===== config.mk =====
export PLATFORM = asap7
export DESIGN_NAME = mac_lane_array
export DESIGN_NICKNAME = d
export VERILOG_FILES = /design/src/rtl/mac_lane_array.sv
export SDC_FILE = /design/constraint.sdc
export NUM_CORES = 2
export LEC_CHECK = 0
export BUFFER_PORTS_ARGS = -buffer_cell BUFx2_ASAP7_75t_R
export CAP_MARGIN = 10
export CORE_ASPECT_RATIO = 2
export CORE_MARGIN = 1
export CORE_UTILIZATION = 51
export CORNER = BC
export CTS_CLUSTER_SIZE = 25
export DETAILED_ROUTE_END_ITERATION = 10
export GPL_TIMING_DRIVEN = 0
export PLACE_DENSITY = 0.7
export SLEW_MARGIN = 40
export SYNTH_ARGS = -nofsm -noshare
export SYNTH_HDL_FRONTEND = slang
export SYNTH_SLANG_ARGS = --single-unit
export TNS_END_PERCENT = 50

===== constraint.sdc =====
# times in ps, capacitances in fF
create_clock -name clk_i -period 2620 [get_ports clk_i]
set_input_delay 524 -clock clk_i [delete_from_list [all_inputs] [get_ports clk_i]]
set_output_delay 524 -clock clk_i [all_outputs]
set_load 5 [all_outputs]

===== src/rtl/mac_lane_array.sv =====
// Multi-lane saturating fixed-point dot-product engine with valid/ready on both sides.
// One broadcast sample per beat; valid_o latency is 1 cycle after the last accepted beat.
module mac_lane_array #(
    parameter int unsigned WORD_SIZE = 16,
    parameter int unsigned INT_BITS  = 4,
    parameter int unsigned N_LANES   = 4,
    parameter int unsigned N_INPUTS  = 8,
    parameter int unsigned RELU      = 0
) (
    input  logic                              clk_i,
    input  logic                              reset_i,
    input  logic                              valid_i,
    output logic                              ready_o,
    input  logic [WORD_SIZE-1:0]              data_i,
    input  logic [N_LANES*WORD_SIZE-1:0]      mem_i,
    input  logic [N_LANES*WORD_SIZE-1:0]      bias_i,
    output logic                              valid_o,
    input  logic                              ready_i,
    output logic [N_LANES*WORD_SIZE-1:0]      data_o,
    output logic [N_LANES-1:0]                sat_o,
    output logic [$clog2(N_INPUTS+1)-1:0]     count_o
);

    localparam int unsigned FRAC_BITS = WORD_SIZE - INT_BITS;
    localparam int unsigned ACC_W     = 2 * WORD_SIZE;
    localparam int unsigned CNT_W     = $clog2(N_INPUTS + 1);

    localparam logic signed [ACC_W-1:0] ACC_MAX = {1'b0, {(ACC_W-1){1'b1}}};
    localparam logic signed [ACC_W-1:0] ACC_MIN = {1'b1, {(ACC_W-1){1'b0}}};
    localparam logic signed [ACC_W-1:0] OUT_MAX =
        {{(ACC_W-WORD_SIZE+1){1'b0}}, {(WORD_SIZE-1){1'b1}}};
    localparam logic signed [ACC_W-1:0] OUT_MIN =
        {{(ACC_W-WORD_SIZE+1){1'b1}}, {(WORD_SIZE-1){1'b0}}};

    typedef enum logic {ACCUM, OUT} state_e;

    state_e                         state_q, state_d;
    logic [CNT_W-1:0]               count_q, count_d;
    logic                           valid_q, valid_d;
    logic                           ready_q, ready_d;
    logic [N_LANES*WORD_SIZE-1:0]   data_q, data_d;
    logic [N_LANES-1:0]             sat_q, sat_d;
    logic [N_LANES-1:0]             sticky_q, sticky_d;
    logic signed [ACC_W-1:0]        acc_q [N_LANES];
    logic signed [ACC_W-1:0]        acc_d [N_LANES];

    logic signed [WORD_SIZE-1:0]    data_s;
    logic                           first_beat;
    logic                           last_beat;
    logic signed [ACC_W-1:0]        acc_new [N_LANES];
    logic [N_LANES-1:0]             sticky_new;
    logic [N_LANES*WORD_SIZE-1:0]   out_flat;
    logic [N_LANES-1:0]             out_sat;

    assign data_s     = data_i;
    assign first_beat = (count_q == '0);
    assign last_beat  = (count_q == CNT_W'(N_INPUTS - 1));

    // Per-lane datapath: saturating accumulate, then shift/clamp/ReLU of the would-be result.
    for (genvar g = 0; g < N_LANES; g++) begin : g_lane
        logic signed [WORD_SIZE-1:0] w;
        logic signed [WORD_SIZE-1:0] b;
        logic signed [ACC_W-1:0]     prod;
        logic signed [ACC_W-1:0]     base;
        logic signed [ACC_W:0]       sum;
        logic                        add_ovf;
        logic signed [ACC_W-1:0]     shifted;
        logic                        trunc_hi;
        logic                        trunc_lo;
        logic [WORD_SIZE-1:0]        clamped;

        assign w       = mem_i[g*WORD_SIZE +: WORD_SIZE];
        assign b       = bias_i[g*WORD_SIZE +: WORD_SIZE];
        assign prod    = ACC_W'(w) * ACC_W'(data_s);
        assign base    = first_beat ? (ACC_W'(b) <<< FRAC_BITS) : acc_q[g];
        assign sum     = (ACC_W+1)'(base) + (ACC_W+1)'(prod);
        assign add_ovf = sum[ACC_W] ^ sum[ACC_W-1];
        assign acc_new[g] = add_ovf ? (sum[ACC_W] ? ACC_MIN : ACC_MAX) : sum[ACC_W-1:0];
        assign sticky_new[g] = (first_beat ? 1'b0 : sticky_q[g]) | add_ovf;

        assign shifted  = acc_new[g] >>> FRAC_BITS;
        assign trunc_hi = (shifted > OUT_MAX);
        assign trunc_lo = (shifted < OUT_MIN);
        assign clamped  = trunc_hi ? OUT_MAX[WORD_SIZE-1:0] :
                          trunc_lo ? OUT_MIN[WORD_SIZE-1:0] : shifted[WORD_SIZE-1:0];

        // ReLU zeroes negative results but is not counted as saturation.
        assign out_flat[g*WORD_SIZE +: WORD_SIZE] =
            ((RELU != 0) && clamped[WORD_SIZE-1]) ? '0 : clamped;
        assign out_sat[g] = sticky_new[g] | trunc_hi | trunc_lo;
    end

    always_comb begin
        state_d  = state_q;
        count_d  = count_q;
        valid_d  = valid_q;
        ready_d  = ready_q;
        data_d   = data_q;
        sat_d    = sat_q;
        sticky_d = sticky_q;
        for (int k = 0; k < N_LANES; k++) begin
            acc_d[k] = acc_q[k];
        end

        case (state_q)
            ACCUM: begin
                if (valid_i) begin
                    for (int k = 0; k < N_LANES; k++) begin
                        acc_d[k] = acc_new[k];
                    end
                    sticky_d = sticky_new;
                    if (last_beat) begin
                        count_d = '0;
                        state_d = OUT;
                        valid_d = 1'b1;
                        ready_d = 1'b0;
                        data_d  = out_flat;
                        sat_d   = out_sat;
                    end else begin
                        count_d = count_q + CNT_W'(1);
                    end
                end
            end
            OUT: begin
                if (ready_i) begin
                    state_d = ACCUM;
                    valid_d = 1'b0;
                    ready_d = 1'b1;
                end
            end
            default: state_d = ACCUM;
        endcase
    end

    always_ff @(posedge clk_i) begin
        if (reset_i) begin
            state_q  <= ACCUM;
            count_q  <= '0;
            valid_q  <= 1'b0;
            ready_q  <= 1'b1;
            data_q   <= '0;
            sat_q    <= '0;
            sticky_q <= '0;
            for (int k = 0; k < N_LANES; k++) begin
                acc_q[k] <= '0;
            end
        end else begin
            state_q  <= state_d;
            count_q  <= count_d;
            valid_q  <= valid_d;
            ready_q  <= ready_d;
            data_q   <= data_d;
            sat_q    <= sat_d;
            sticky_q <= sticky_d;
            for (int k = 0; k < N_LANES; k++) begin
                acc_q[k] <= acc_d[k];
            end
        end
    end

    assign ready_o = ready_q;
    assign valid_o = valid_q;
    assign data_o  = data_q;
    assign sat_o   = sat_q;
    assign count_o = count_q;

endmodule


==> impl.org <==
** Outcome
- Result of the run :: complete, no violations

** Floorplanning
- Horizontal die dimension :: between 20 and 30 um
- between 200 and 250 I/O pins were placed.
- Floorplan die height :: between 50 and 60 um
- Row generation in the floorplan step produced around 210 rows.
- Overall die area :: about 1700 um^2
- For this configuration, the core starts out at a cell density of between 50 and 60%.
- The region available for standard cell placement spans 1550 um^2.

** Global routing
- Global routing used approximately 18% of the available tracks.
- Global-route congestion overflow total :: 0
- Entering global routing, the biggest net connects 26 pins.
- Global-route wire length before repair :: between 30,000 and 40,000 um
- Number of global-route vias before repair :: roughly 60k

** Timing
- Final worst path period need :: about 1400 ps
- Measured against its own limit, the worst slew margin works out to roughly 52%.
- Unrepaired setup endpoints after global routing :: no
- Final-layout setup total negative slack :: 0 ps
- The number of max-slew violations in the final report was 0.
- Static timing analysis puts the maximum clock frequency at between 700 and 800 MHz.
- Dividing the final minimum period by the clock period gives approximately 52%.
- For the pin with the worst max-slew slack, the measured transition is about 150 ps.
- Setup violations remaining at the end of the flow were counted as 0.
- Between clock sinks in the finished design, the worst skew comes to 8.21 ps.
- The number of hold violations in the final report was 0.

** Hold path
- Kind of path behind the tightest hold check :: reg2reg

** Setup path
- At the worst endpoint, the required time is roughly 2700 ps.
- The worst setup path is launched from an input pin.
- On the critical path the largest part of the delay comes from buffers and inverters.
- Most repeated library cell on the critical path :: BUFx2
- The critical path contains buffers and inverters numbering 8 combined.
- WS Path Type :: in2reg
- Of all nets on the critical path, the largest fanout is 10.
- The slowest stage of the critical path belongs to the cell FAx1.
- Crit end category :: register
- Data on the critical path arrives at its endpoint at approximately 1400 ps.
- Delay of the slowest cell on the worst path :: slightly above 80 ps

** Synth
- Summed over its instances, the top area cell type makes up roughly 28% of the synthesized netlist area.
- Counting every instance in the synthesized netlist gives 7,277.
- Ranked by total cell area, the synthesized netlist is headed by FAx1 (28%), AND2x2 (12%), INVx1 (11%).
- The synthesized netlist contains 46 unique library cells.
- Among all flip-flop cells after synthesis, the most frequent one is DFFHQNx1.
- Count of state elements after synthesis :: approximately 210
- Counting flops with an async set or reset pin after synthesis yields a share of 0%.
- For this run, the number of Yosys warnings is 1.
- Combined area of all synthesized cells :: a little under 800 um^2
- The share of the Yosys chip area taken by registers is under 10%.
- In this run the mean area of a mapped cell was about 0.11 um^2.
- The largest total area in the synthesized netlist belongs to FAx1.
- The number of nets in the synthesized netlist is roughly 8.5k.

** Clock network
- Worst-path clk slew :: approximately 17 ps
- TritonCTS built the clock tree.
- Sink count of the clock tree :: 207
- TritonCTS buffer count :: 13
- Root cell of the clock tree :: BUFx16f
- CTS built an H-tree with a depth of 1.
- In this run the post-CTS setup repair buffer count came out at 0.
- In this run, post-CTS repair resized a total of 0 instances.
- Number of buffers inserted for hold repair after clock tree synthesis :: 0
- The longest clock path from root to sink contains 3 buffers.
- Clock latency reported for the late side of the worst-skew pair :: approximately 68 ps

** Cells and area
- Antenna cell count :: 0
- The net count of the finished layout is about 8.7k.
- From synthesis to final layout, the design area changed by 4.48%.
- In the final layout, the share of cells above drive strength 1 is between 30% and 40%.
- Counting the fill cells in the layout gives roughly 8.7k.
- Sequential cell area :: 60.4 um^2
- The multi-input combinational cells in the finished layout cover a total of 619 um^2.

** Drt
- The first routing iteration left 1,189 violations.
- Wires add up to ~26,000 um.
- For this run, design rule violations remaining after detail routing come to 0.
- The first detailed-routing pass ran for 4 iterations.
- Mean routed wirelength per cell :: 3.22 um
- Antenna Nets Post-Route :: 0
- Via Count :: 59.2k
- Dividing the detail-routed via count by the number of cells gives roughly 7.4.

** Place
- PortBufs :: 192
- The congestion estimate from routability-driven global placement came to around 0.72.
- Summed over all nets, the half-perimeter wirelength after detailed placement is approximately 22,000 um.

** Job
- Max-cap violations in this run came to 0.
-- metal layers --
metal	GRT usage [%]	routed length [um]	up-vias
M1	-	-	19340
M2	26.6	5370	34584
M3	41.7	14100	4209
M4	4.05	2710	1034
M5	14.1	3400	29
M6	0.0611	13	25
M7	0.943	169	-
-- worst paths after layout --
kind / end / from / cells past startpoint / slack (ps)
worst max register to register: acc_q[3][9] / count_o[0] / 31 / 1662
worst min-delay path: valid_o / valid_o / 1 / 36
worst max-delay path: acc_q[3][9] / data_i[4] / 28 / 1249
worst min register to register: valid_o / valid_o / 1 / 36
-- through the flow --
step | setup WS (ps) | instances | hold slack, ps | area (um^2) | utilization, %
finish | 1249 | 8005 | 36.5 | 829 | 53.5
global route | 1232 | 8005 | 37.3 | 829 | 53.5
CTS | 1273 | 8005 | 36.2 | 829 | 53.5
detailed placement | 1195 | 7985 | 35.7 | 823 | 53.1
global placement | 1193 | 7985 | 35.2 | 823 | 53.1
floorplan | 1317 | 7277 | 34.4 | 794 | -
-- area by class of cell --
class	instances	share of cell area, %
sequential	207	7.28
timing repair buffer	192	1.69
inverter	2039	10.8
clock inverter	5	0.120
clock buffer	15	0.666
buffer	342	3.05
tap	516	1.81
multi-input combinational	4689	74.6
-- cells in the final DEF, fill, tap and decap left out, types with 198 or more instances in the layout --
master / synthesis / routed
INVx1: 2038 / 2038
FAx1: 1101 / 1101
AND2x2: 1085 / 1085
BUFx2: 329 / 522
XNOR2x2: 383 / 383
NAND2x1: 346 / 346
AO21x1: 232 / 232
MAJx2: 220 / 220
XOR2x2: 219 / 219
DFFHQNx1: 207 / 207
NOR2x1: 198 / 198
-- cell usage after synthesis, drive strengths merged (80+ instances only) --
cell    count
AND2     1087
AND3      112
AO21      234
BUF       342
DFFHQN    207
FA       1101
INV      2039
MAJ       220
NAND2     346
NOR2      198
OA21      155
OA211      80
OR2       129
XNOR2     386
XOR2      219
-- state kept, by name, indices dropped and copies added, names as in the netlist --
signal	count
sat_o	4
valid_o	1
state_q	1
sticky_q	4
acc_q	128
ready_o	1
count_o	4
data_o	64
-- cells by family after synthesis --
kind of cell | after synthesis | share of synthesized area, %
AOI/OAI and AO/OA | 772 | 11.6
adders and majority gates | 1321 | 31.9
and+or+nand+nor | 1991 | 22.3
xor gates and xnor gates | 605 | 12.2
buffers and inverters | 2381 | 14.4
DFF | 207 | 7.60
-- worst reg2reg max path: cells and delay by family (launching register included) --
kind | cells | stage delay (ps)
buffers and inverters | 10 | 281
and+or+nand+nor | 5 | 164
AOI/OAI and AO/OA | 9 | 199
xor gates and xnor gates | 1 | 33
DFF | 1 | 47
adders and majority gates | 6 | 231
Power is not shown: default switching activity piles up to over one toggle a cycle in this logic, so the estimate is an artifact.
